<file path="config.mk">
export PLATFORM = ihp-sg13g2
export DESIGN_NAME = cpp_internal_double_hyst_to_bool_array
export DESIGN_NICKNAME = d
export VERILOG_FILES = /design/src/rtl/cpp_internal_double_hyst_to_bool_array.sv
export SDC_FILE = /design/constraint.sdc
export NUM_CORES = 1
export LEC_CHECK = 0
export BUFFER_PORTS_ARGS = -buffer_cell sg13g2_buf_2
export CORE_ASPECT_RATIO = 0.7
export CORE_UTILIZATION = 25
export CTS_CLUSTER_SIZE = 4
export DETAILED_ROUTE_END_ITERATION = 6
export HOLD_SLACK_MARGIN = 0.06
export SLEW_MARGIN = 20
export SYNTH_ARGS = -nofsm -noshare
export SYNTH_HDL_FRONTEND = slang
export SYNTH_SLANG_ARGS = --single-unit
</file>
<file path="constraint.sdc">
create_clock -name clk -period 2.05 [get_ports clk]
set_input_delay 0.205 -clock clk [delete_from_list [all_inputs] [get_ports clk]]
set_output_delay 0.205 -clock clk [all_outputs]
set_load 0.01 [all_outputs]
</file>
<file path="src/rtl/cpp_internal_double_hyst_to_bool_array.sv">
// Purpose: per-channel IEEE-754 double threshold compare with hysteresis and debounce -> registered bool.
// Latency: 1 clock from update_in_i strobe to out_o/update_out_o/edge_o.
// Backpressure: none; every strobed sample is consumed in the cycle it is presented.
module cpp_internal_double_hyst_to_bool_array #(
    parameter int          NCH      = 4,
    parameter logic [63:0] RISE_TH  = 64'hBFF0_0000_0000_0000,
    parameter logic [63:0] FALL_TH  = 64'h3FF0_0000_0000_0000,
    parameter int          DEBOUNCE = 1,
    parameter logic        INIT_OUT = 1'b0
) (
    input  logic              clk,
    input  logic              rst_n,
    input  logic [64*NCH-1:0] in_i,
    input  logic [NCH-1:0]    update_in_i,
    output logic [NCH-1:0]    out_o,
    output logic [NCH-1:0]    update_out_o,
    output logic [NCH-1:0]    edge_o
);

    typedef enum logic {ST_LOW = 1'b0, ST_HIGH = 1'b1} state_e;

    // Map a double bit pattern onto an unsigned key whose ordering matches the
    // numeric ordering of all non-NaN values; -0.0 folds onto +0.0 so they tie.
    function automatic logic [63:0] order_key(input logic [63:0] b);
        logic [63:0] n;
        n = (b == 64'h8000_0000_0000_0000) ? 64'd0 : b;
        return n[63] ? ~n : {1'b1, n[62:0]};
    endfunction

    // Exponent all ones with a non-zero mantissa; the sign bit is irrelevant.
    function automatic logic is_nan(input logic [62:0] m);
        return (m[62:52] == 11'h7FF) && (m[51:0] != 52'd0);
    endfunction

    localparam logic [63:0] RISE_KEY = order_key(RISE_TH);
    localparam logic [63:0] FALL_KEY = order_key(FALL_TH);
    localparam logic [3:0]  DEB_CNT  = 4'(DEBOUNCE);
    localparam state_e      INIT_ST  = INIT_OUT ? ST_HIGH : ST_LOW;

    state_e         state_q [NCH];
    state_e         state_d [NCH];
    logic [3:0]     cnt_q   [NCH];
    logic [3:0]     cnt_d   [NCH];
    logic [NCH-1:0] edge_q;
    logic [NCH-1:0] edge_d;
    logic [NCH-1:0] upd_q;
    logic [NCH-1:0] qual;

    // Per-channel qualification: the comparison direction depends on the current level.
    for (genvar g = 0; g < NCH; g++) begin : g_ch
        logic [63:0] smp;
        logic [63:0] smp_key;
        assign smp      = in_i[64*g +: 64];
        assign smp_key  = order_key(smp);
        assign qual[g]  = !is_nan(smp[62:0]) &&
                          ((state_q[g] == ST_HIGH) ? (smp_key < FALL_KEY)
                                                   : (smp_key > RISE_KEY));
        assign out_o[g] = (state_q[g] == ST_HIGH);
    end

    // Next-state: unstrobed channels hold; a non-qualifying sample (incl. NaN) clears the streak.
    always_comb begin
        for (int i = 0; i < NCH; i++) begin
            state_d[i] = state_q[i];
            cnt_d[i]   = cnt_q[i];
            edge_d[i]  = 1'b0;
            if (update_in_i[i]) begin
                if (!qual[i]) begin
                    cnt_d[i] = 4'd0;
                end else if (cnt_q[i] + 4'd1 == DEB_CNT) begin
                    state_d[i] = (state_q[i] == ST_HIGH) ? ST_LOW : ST_HIGH;
                    cnt_d[i]   = 4'd0;
                    edge_d[i]  = 1'b1;
                end else begin
                    cnt_d[i] = cnt_q[i] + 4'd1;
                end
            end
        end
    end

    // State, debounce counters and strobes; reset drops any partial streak immediately.
    always_ff @(posedge clk or negedge rst_n) begin
        if (!rst_n) begin
            for (int i = 0; i < NCH; i++) begin
                state_q[i] <= INIT_ST;
                cnt_q[i]   <= 4'd0;
            end
            edge_q <= '0;
            upd_q  <= '0;
        end else begin
            for (int i = 0; i < NCH; i++) begin
                state_q[i] <= state_d[i];
                cnt_q[i]   <= cnt_d[i];
            end
            edge_q <= edge_d;
            upd_q  <= update_in_i;
        end
    end

    assign update_out_o = upd_q;
    assign edge_o       = edge_q;

endmodule

</file>
==> results of run 1 <==
-- area by class of cell --
class                           instances  area share, %
Clock buffer                            5           1.89
Sequential cell                        28           22.0
Inverter                               13           1.13
Multi-Input combinational cell        194           34.9
Timing Repair Buffer                  277           40.1
-- routing by layer --
metal / share of wire (%) / wire length (um) / track usage [%] / vias up
Metal5: 0 / 0 / 0 / -
Metal4: 2.9 / 435 / 0.171 / 0
Metal3: 40 / 5950 / 12.0 / 60
Metal2: 57 / 8630 / 19.8 / 1289
Metal1: - / - / - / 1533
-- logic make-up (layout without fill, tap and decap cells) --
family                 after synthesis  in the layout  share of synthesized area [%]
flip-flops                          28             28                           37.8
multiplexers                         1              1                          0.501
AND/OR/NAND/NOR                    146            146                           46.1
XOR/XNOR                             7              7                           2.80
AO/OA/AOI/OAI                       40             40                           10.8
buffers and inverters               13            295                           1.95
-- registers in the layout, indices dropped and copies added, names as in the netlist --
name / flops
out_o: 4
cnt_q: 16
edge_o: 4
update_out_o: 4
-- metrics by stage --
step	setup slack [ns]	instance area (sq um)	hold slack, ns	power (mW)
2_1_floorplan	0.865	3630	0.237	1.40
3_3_place_gp	0.664	6130	0.288	1.68
3_5_place_dp	0.613	6130	0.299	1.70
4_1_cts	0.768	6250	0.171	2.00
5_1_grt	0.651	6250	0.176	2.10
6_report	0.768	6250	0.179	1.99
-- power by group through the flow --
stage / clock network [mW] / registers, mW / logic, mW
CTS: 0.310 / 1.13 / 0.559
floorplan: 0 / 1.12 / 0.280
finish: 0.299 / 1.13 / 0.559
global placement: 0 / 1.13 / 0.545
detailed placement: 0 / 1.14 / 0.559
global route: 0.325 / 1.16 / 0.620
-- final timing paths --
| path | startpoint | to | slack (ns) | depth (start not counted) |
|---|---|---|---|---|
| worst max-delay path | in_i[251] | cnt_q[0]$_DFFE_PN0P_ | 0.77 | 7 |
| worst min-delay path | update_in_i[2] | update_out_o[2]$_DFF_PN0_ | 0.18 | 1 |
| worst max register to register | out_o[0]$_DFFE_PN0P_ | out_o[0]$_DFFE_PN0P_ | 0.82 | 6 |
| worst min register to register | out_o[2]$_DFFE_PN0P_ | out_o[2]$_DFFE_PN0P_ | 0.30 | 1 |
| max in group asynchronous | rst_n | update_out_o[0]$_DFF_PN0_ | 1.22 | 3 |
| min in group asynchronous | rst_n | cnt_q[7]$_DFFE_PN0P_ | 0.27 | 1 |
-- layout by cell type, fill, tap and decap left out, types with 11 or more instances in the layout --
cell             instances
sg13g2_buf_2           273
sg13g2_dfrbpq_1         28
sg13g2_inv_1            13
sg13g2_nand2_1          23
sg13g2_nand3_1          11
sg13g2_nand4_1          16
sg13g2_nor3_1           12
sg13g2_nor4_1           48
sg13g2_nor4_2           18
sg13g2_o21ai_1          23
==> qor.csv, run 1 <==
metric;value;unit
setup repair bufs after CTS;0;
part of the power in combinational logic;28.1;%
CP Launch Type;primary input;
Vias per Instance;5.57;
post-route DRC violation count;0;
Yosys top cell area share;37.8;%
fraction of final layout cells sized beyond drive strength 1;57.4;%
Area contributors post-synth;sg13g2_dfrbpq_1 (38%), sg13g2_nor4_1 (14%), sg13g2_nor4_2 (11%);
drt pass-1 iters;4;
Crit path required time;2.07;ns
Syn-to-layout area delta;72.4;%
part of the cycle the worst path needs;62.5;%
number of nets still failing antenna checks after routing;0;
unrepaired setup endpoints after global routing;no;
later-pin clock latency in the skew report;0.14;ns
starting density of the core;25.7;%
sequential share of the synthesized area;37.8;%
Finished Core Util;44.3;%
worst path bufs/invs;1;
number of endpoints failing setup at the final stage;0;
quantity of gates resized following cts;0;
highest cell delay on the worst timing path;0.30;ns
cell chain of the critical path;buf_2 -> nand4_1 -> o21ai_1 -> a21oi_1 -> a221oi_1 -> nor4_1 -> mux2_1;
share of total power in the clock network;15.0;%
Fin Clk Skew;0.00134;ns
width of the chip;179;um
final net count;781;
# placed instances;512;
clock tree from TritonCTS;built;
number of warnings issued by yosys;1;
dominant register cell in the synthesized netlist;sg13g2_dfrbpq_1;
CORE AREA;14100;sq um
Longest Clk Path Bufs;2;
min Tclk post-route;1.28;ns
Tightest Pin Transition;0.325;ns
areal power density over the cells;318;nW/um^2
most frequent cell after synthesis;sg13g2_nor4_1;
top cells by count, synth;sg13g2_nor4_1 (48), sg13g2_dfrbpq_1 (28), sg13g2_nand2_1 (23), sg13g2_o21ai_1 (23), sg13g2_nor4_2 (18);
I/O Buffers;273;
sequential cell fraction of total power;56.9;%
number of maximum-capacitance constraint violations;0;
number of H-tree levels;2;
static leakage power;531;nW
TritonCTS sink count;28;
delay-heaviest family, CP;compound AO/OA/AOI/OAI gates;
Overflow after GRT;0;
arrival time reported for the critical path endpoint;1.30;ns
Die Outline Area;24300;sq um
worst voltage drop across the vdd grid;0.00337;V
estimated wirelength of the detail-placed design;13800;um
cell type of the slowest stage on the worst timing path;sg13g2_a221oi_1;
all-layer global routing usage;7.78;%
number of instances in the synthesized netlist;235;
worst setup path class;in2reg;
post-CTS clock slew at the launch and capture registers of the worst setup and hold paths;0.03;ns
final hold violation count;0;
final weighted congestion of routability-driven global placement;0.617;
global-route wire length before repair;21400;um
count of placed standard cells in the final layout, fillers left out;517;
Row Count;26;
Filler Cells Inserted;880;
count of hold buffers inserted by post-cts repair;0;
number of max-fanout violations in the final report;0;
internal power summed over all cells;1.50;mW
Setup TNS Final;0;ns
number of inserted diodes;0;
DRT iter0 DRCs;141;
number of global-route vias before repair;3131;
total wire length;15000;um
count of vias placed by the detailed router;2882;
average size of a mapped cell;15.4;sq um
crit path max fanout;4;
Num CTS Buffers;5;
post-DR wirelength/cell;29.0;um
sequential cell area;1370;sq um
run status;completed;
Slew Viols, Final;0;
antenna violations before repair;0;
kind of end point of the critical path;flop;
CTS root buf;sg13g2_buf_8;
Slew headroom;87.0;%
largest net degree at the start of global routing;9;
footprint of the multi-input gates;2180;sq um
sw power;0.489;mW
highest achievable clock rate;780;MHz
Synth area leader;sg13g2_dfrbpq_1;
post-synthesis net count;497;
number of tapcells;0;
Sw Share;24.6;%
kind of path behind the tightest hold check;in2reg;
die extent in y;136;um
count of cell types in the netlist;23;
total of flip-flops plus latches after synthesis;28;
IO Count;274;
area of the mapped netlist;3630;sq um
(Power assumes the default switching activity.)
==> run 2, diff against run 1 <==
==> constraint.sdc (replaced) <==
create_clock -name clk -period 1.3 [get_ports clk]
set_input_delay 0.13 -clock clk [delete_from_list [all_inputs] [get_ports clk]]
set_output_delay 0.13 -clock clk [all_outputs]
set_load 0.01 [all_outputs]
==> run 2 against run 1 <==
  * Final cell count grew 2.3%
  * Worst setup slack lost 0.64 ns
  * Hold slack lost 0.073 ns
==> qor.csv, run 2 (synthesized netlist as in run 1, its figures left out) <==
metric;value;unit;change
sw power;0.798;mW;+63%
post-route DRC violation count;0;;unchanged
number of nets still failing antenna checks after routing;0;;unchanged
internal power summed over all cells;2.40;mW;+60%
Num CTS Buffers;5;;unchanged
DRT iter0 DRCs;122;;-13%
smallest setup slack after layout;0.130;ns;-0.638 ns
total wire length;15400;um;+2.9%
cell type of the slowest stage on the worst timing path;sg13g2_dfrbpq_1;;
number of flip-flops in the largest register;16;;unchanged
areal power density over the cells;504;nW/um^2;+58%
drt pass-1 iters;4;;unchanged
fraction of final layout cells sized beyond drive strength 1;56.5;%;-0.93 points
Syn-to-layout area delta;75.0;%;
part of the power in combinational logic;29.5;%;+1.4 points
worst setup path class;reg2reg;;
routed wl Metal4;392;um;-9.9%
Crit path required time;1.33;ns;-0.74 ns
Slew headroom;88.3;%;+1.2 points
Sw Share;24.9;%;+0.38 points
die extent in y;136;um;unchanged
number of endpoints failing setup at the final stage;0;;unchanged
Filler Cells Inserted;876;;-0.45%
CP Launch Type;flop;;
final net count;793;;+1.5%
most common cell after layout, fill and taps aside;sg13g2_buf_2;;
run status;completed;;
register name with the most flops;cnt_q;;
CTS root buf;sg13g2_buf_8;;
kind of end point of the critical path;flop;;
post-DR wirelength/cell;29.2;um;+0.54%
width of the chip;179;um;unchanged
number of tapcells;0;;unchanged
later-pin clock latency in the skew report;0.14;ns;about the same
min Tclk post-route;1.17;ns;
number of max-fanout violations in the final report;0;;unchanged
part of the cycle the worst path needs;90.0;%;
reg2reg setup slack;0.13;ns;-0.69 ns
highest metal layer used by the detailed router;Metal4;;
Metal3 routed WL;6040;um;+1.6%
kind of path behind the tightest hold check;in2reg;;
arrival time reported for the critical path endpoint;1.20;ns;-0.10 ns
worst-case setup slack after placement;-0.0134;ns;-0.627 ns
sequential cell fraction of total power;55.6;%;-1.3 points
Worst Hold Margin;0.106;ns;-0.0732 ns
end of the critical path;cnt_q[13]$_DFFE_PN0P_;;
post-CTS clock slew at the launch and capture registers of the worst setup and hold paths;0.03;ns;about the same
routed length on Metal2;9010;um;+4.4%
Longest Clk Path Bufs;2;;unchanged
static leakage power;524;nW;-1.3%
highest achievable clock rate;855;MHz;
critical path launch point;out_o[0]$_DFFE_PN0P_;;
I/O Buffers;273;;unchanged
number of inserted diodes;0;;unchanged
estimated wirelength of the detail-placed design;14100;um;+1.6%
final hold violation count;0;;unchanged
Tightest Pin Transition;0.294;ns;-0.0311 ns
share of total power in the clock network;14.9;%;about the same
Overflow after GRT;0;;unchanged
crit path max fanout;4;;unchanged
all-layer global routing usage;7.95;%;+0.18 points
Slew Viols, Final;0;;unchanged
highest-count cells in the layout ignoring fill and taps;sg13g2_buf_2 (274), sg13g2_nor4_1 (48), sg13g2_dfrbpq_1 (28), sg13g2_nand2_1 (23), sg13g2_o21ai_1 (23);;
worst flop-to-flop path endpoint;cnt_q[13]$_DFFE_PN0P_;;
worst r2r path cells;7;;+1
count of vias placed by the detailed router;2917;;+1.2%
Reg-to-Reg Start;out_o[0]$_DFFE_PN0P_;;
cell chain of the critical path;xor2_1 -> buf_1 -> o21ai_1 -> o21ai_1 -> buf_1 -> o21ai_1 -> a21o_1;;
Fin Clk Skew;0.00129;ns;-0.0000486 ns
global-route wire length before repair;21600;um;+0.98%
Vias per Instance;5.51;;-1.1%
starting density of the core;25.7;%;unchanged
quantity of gates resized following cts;0;;unchanged
number of global-route vias before repair;3148;;+0.54%
Die Outline Area;24300;sq um;unchanged
antenna violations before repair;0;;unchanged
Row Count;26;;unchanged
final weighted congestion of routability-driven global placement;0.626;;+1.4%
highest cell delay on the worst timing path;0.21;ns;-0.09 ns
most used cell along the critical path;sg13g2_o21ai_1;;
largest net degree at the start of global routing;9;;unchanged
clock tree from TritonCTS;built;;
number of H-tree levels;2;;unchanged
TritonCTS sink count;28;;unchanged
CORE AREA;14100;sq um;unchanged
number of maximum-capacitance constraint violations;0;;unchanged
IO Count;274;;unchanged
worst voltage drop across the vdd grid;0.00606;V;+80%
## run 2: repair_timing
action                                  CTS  global route
endpoints found under the setup margin    0             3
hold buffers                              0             0
setup buffers                             0             4
## run 2: worst min-delay path by stage
stage                                     end            from  depth (start not counted)
finish              update_out_o[3]$_DFF_PN0_  update_in_i[3]                          1
global route        update_out_o[3]$_DFF_PN0_  update_in_i[3]                          1
CTS                 update_out_o[3]$_DFF_PN0_  update_in_i[3]                          1
detailed placement  update_out_o[3]$_DFF_PN0_  update_in_i[3]                          1
global placement    update_out_o[3]$_DFF_PN0_  update_in_i[3]                          1
floorplan           update_out_o[0]$_DFF_PN0_  update_in_i[0]                          0
## run 2: cell type report
cell class	instances	area, sq um	area share (%)
clock buffer	5	118	1.86
sequential	28	1370	21.6
multi-input combinational	194	2180	34.4
timing repair buffer	289	2600	41.0
inverter	13	70.8	1.12
## run 2: power groups by stage
stage | clock, mW | combinational [mW] | sequential [mW]
2_1_floorplan | 0 | 0.442 | 1.76
3_3_place_gp | 0 | 0.891 | 1.78
3_5_place_dp | 0 | 0.919 | 1.80
4_1_cts | 0.493 | 0.926 | 1.78
5_1_grt | 0.519 | 1.05 | 1.82
6_report | 0.476 | 0.942 | 1.78
## run 2: layer usage
layer / vias up / track usage, %
Metal1: 1556 / -
Metal5: - / 0
Metal3: 63 / 12.2
Metal2: 1298 / 20.6
Metal4: 0 / 0
## run 2: through the flow
step | power [mW] | util, % | TNS [ns] | std cells | cell area (sq um)
after CTS | 3.20 | 44.8 | 0 | 525 | 6320
after global placement | 2.67 | 43.9 | 0 | 520 | 6200
after floorplan | 2.20 | - | 0 | 235 | 3630
final | 3.20 | 45.0 | 0 | 529 | 6340
after global routing | 3.38 | 45.0 | -0.00342 | 529 | 6340
after detailed placement | 2.71 | 43.9 | -0.0134 | 520 | 6200
## run 2: critical path, delay by kind of cell, from the launching register on
family,cells,cell delay (ns)
flip-flops,1,0.21
XOR/XNOR,1,0.14
buffers and inverters,2,0.24
AO/OA/AOI/OAI,4,0.46
==> run 3, diff against run 2 <==
==> constraint.sdc (replaced) <==
create_clock -name clk -period 1.05 [get_ports clk]
set_input_delay 0.105 -clock clk [delete_from_list [all_inputs] [get_ports clk]]
set_output_delay 0.105 -clock clk [all_outputs]
set_load 0.01 [all_outputs]
==> run 3 against run 2 <==
  * The run now ends with setup timing unresolved
  * Via count down 2.0%
  * Critical path depth rose by 1
  * Non-clock buffer count rose by 18
  * Count of clock-buffer cells in the layout up 2
  * Utilization is 2.8 points higher
  * Design area rose by 6.3%
  * Register-to-register slack got worse by 0.20 ns
  * Hold slack got worse by 0.026 ns
==> qor.csv, run 3 (synthesized netlist as in run 1, its figures left out) <==
metric;value;unit;change
run status;complete, but fails checks;;
violations in the final reports;setup timing;;
estimated wirelength of the detail-placed design;13300;um;-5.0%
placed cell area;6330;sq um;+2.0%
number of endpoints failing setup at the final stage;11;;+11
Sw Share;24.7;%;-0.25 points
total design power;4.07;mW;+27%
final net count;811;;+2.3%
part of the power in combinational logic;30.8;%;+1.3 points
final weighted congestion of routability-driven global placement;0.603;;-3.8%
kind of end point of the critical path;flop;;
number of tapcells;0;;unchanged
Filler Cells Inserted;869;;-0.80%
Vias per Instance;5.21;;-5.6%
fraction of final layout cells sized beyond drive strength 1;57.7;%;+1.2 points
TritonCTS sink count;28;;unchanged
number of max-fanout violations in the final report;0;;unchanged
CORE AREA;14100;sq um;unchanged
sequential cell fraction of total power;54.1;%;-1.5 points
Row Count;26;;unchanged
antenna violations before repair;0;;unchanged
clock tree from TritonCTS;built;;
DRT iter0 DRCs;129;;+5.7%
starting density of the core;25.7;%;unchanged
Tightest Pin Transition;0.227;ns;-0.0668 ns
part of the cycle the worst path needs;107;%;+17 points
Die Outline Area;24300;sq um;unchanged
highest achievable clock rate;890;MHz;+4.1%
Longest Clk Path Bufs;2;;unchanged
total non-filler cell area in the finished layout;6740;sq um;+6.3%
number of global-route vias before repair;3090;;-1.8%
number of cells on the worst hold path;1;;unchanged
die extent in y;136;um;unchanged
register name with the most flops;cnt_q;;
total wire length;14900;um;-3.3%
post-CTS clock slew at the launch and capture registers of the worst setup and hold paths;0.03;ns;about the same
number of inserted diodes;0;;unchanged
Fin Clk Skew;0.00190;ns;+0.000611 ns
worst path bufs/invs;2;;unchanged
post-DR wirelength/cell;27.2;um;-6.8%
cell chain of the critical path;xor2_1 -> nand3b_1 -> nor4_2 -> o21ai_1 -> buf_1 -> buf_2 -> nand2b_1 -> o21ai_1;;
unrepaired setup endpoints after global routing;yes;;
CTS root buf;sg13g2_buf_8;;
static leakage power;502;nW;-4.1%
delay-heaviest family, CP;simple AND/OR/NAND/NOR gates;;
Crit path required time;1.07;ns;-0.26 ns
smallest setup slack after layout;-0.0739;ns;-0.204 ns
highest cell delay on the worst timing path;0.18;ns;-0.03 ns
sw power;1.01;mW;+26%
Syn-to-layout area delta;86.0;%;
final hold violation count;0;;unchanged
sequential cell area;1380;sq um;+0.26%
Slew Viols, Final;0;;unchanged
post-route DRC violation count;0;;unchanged
Num CTS Buffers;5;;unchanged
number of nets still failing antenna checks after routing;0;;unchanged
highest-count cells in the layout ignoring fill and taps;sg13g2_buf_2 (273), sg13g2_nor4_1 (35), sg13g2_nor4_2 (31), sg13g2_buf_1 (31), sg13g2_dfrbpq_1 (26);;
count of vias placed by the detailed router;2858;;-2.0%
most common cell after layout, fill and taps aside;sg13g2_buf_2;;
global-route wire length before repair;20700;um;-3.9%
share of total power in the clock network;15.1;%;+0.2 points
number of maximum-capacitance constraint violations;0;;unchanged
count of hold buffers inserted by post-cts repair;0;;unchanged
areal power density over the cells;604;nW/um^2;+20%
critical path depth;8;;+1
drt pass-1 iters;4;;unchanged
width of the chip;179;um;unchanged
I/O Buffers;273;;unchanged
Overflow after GRT;0;;unchanged
CP Launch Type;flop;;
arrival time reported for the critical path endpoint;1.14;ns;-0.06 ns
min Tclk post-route;1.12;ns;-0.0462 ns
all-layer global routing usage;7.50;%;-0.46 points
later-pin clock latency in the skew report;0.14;ns;about the same
cell type of the slowest stage on the worst timing path;sg13g2_dfrbpq_2;;
largest net degree at the start of global routing;9;;unchanged
number of H-tree levels;2;;unchanged
worst r2r path cells;8;;+1
internal power summed over all cells;3.07;mW;+28%
footprint of the multi-input gates;2320;sq um;+6.5%
IO Count;274;;unchanged
crit path max fanout;3;;-1
worst setup path class;reg2reg;;
worst voltage drop across the vdd grid;0.00912;V;+51%
number of flip-flops in the largest register;16;;unchanged
Slew headroom;90.9;%;+2.7 points
most used cell along the critical path;sg13g2_o21ai_1;;
kind of path behind the tightest hold check;in2reg;;
[run 3: area by class of cell]
class	instances	share of cell area, %
Timing Repair Buffer	307	42.1
Sequential cell	28	20.4
Clock buffer	7	1.96
Multi-Input combinational cell	194	34.5
Inverter	13	1.05
[run 3: timing repair]
| action | 4_1_cts | 5_1_grt |
|---|---|---|
| resized for setup | 4 | 18 |
| setup endpoints to repair | 15 | 21 |
| endpoints found under the hold margin | 0 | 0 |
| setup buffers | 2 | 3 |
| pin swaps | 5 | 18 |
[run 3: final timing paths]
check,endpoint,slack [ns],startpoint
max in group asynchronous,cnt_q[10]$_DFFE_PN0P_,0.57,rst_n
min,update_out_o[3]$_DFF_PN0_,0.08,update_in_i[3]
max reg2reg,cnt_q[7]$_DFFE_PN0P_,-0.07,out_o[2]$_DFFE_PN0P_
min reg2reg,cnt_q[3]$_DFFE_PN0P_,0.31,cnt_q[3]$_DFFE_PN0P_
min in group asynchronous,out_o[0]$_DFFE_PN0P_,0.19,rst_n
max,cnt_q[7]$_DFFE_PN0P_,-0.07,out_o[2]$_DFFE_PN0P_
[run 3: per-stage QoR]
stage | setup slack (ns) | cells | utilization, % | hold slack [ns] | setup TNS (ns)
5_1_grt | -0.204 | 549 | 47.8 | 0.0721 | -2.05
6_report | -0.0739 | 549 | 47.8 | 0.0795 | -0.547
3_5_place_dp | -0.219 | 537 | 44.8 | 0.228 | -3.41
4_1_cts | -0.0672 | 546 | 46.1 | 0.0696 | -0.401
3_3_place_gp | -0.190 | 537 | 44.8 | 0.225 | -2.87
2_1_floorplan | -0.0101 | 235 | - | 0.137 | -0.0202
[run 3: layer usage]
metal	wire length (um)	global-route usage, %
Metal2	9570	20.9
Metal3	5110	10.3
Metal4	254	0.114
Metal5	0	0
[run 3: power by group through the flow]
stage	logic, mW	clock network [mW]	registers [mW]
floorplan	0.551	0	2.19
global placement	1.17	0	2.20
detailed placement	1.20	0	2.21
CTS	1.21	0.632	2.20
global route	1.40	0.660	2.24
finish	1.26	0.614	2.20
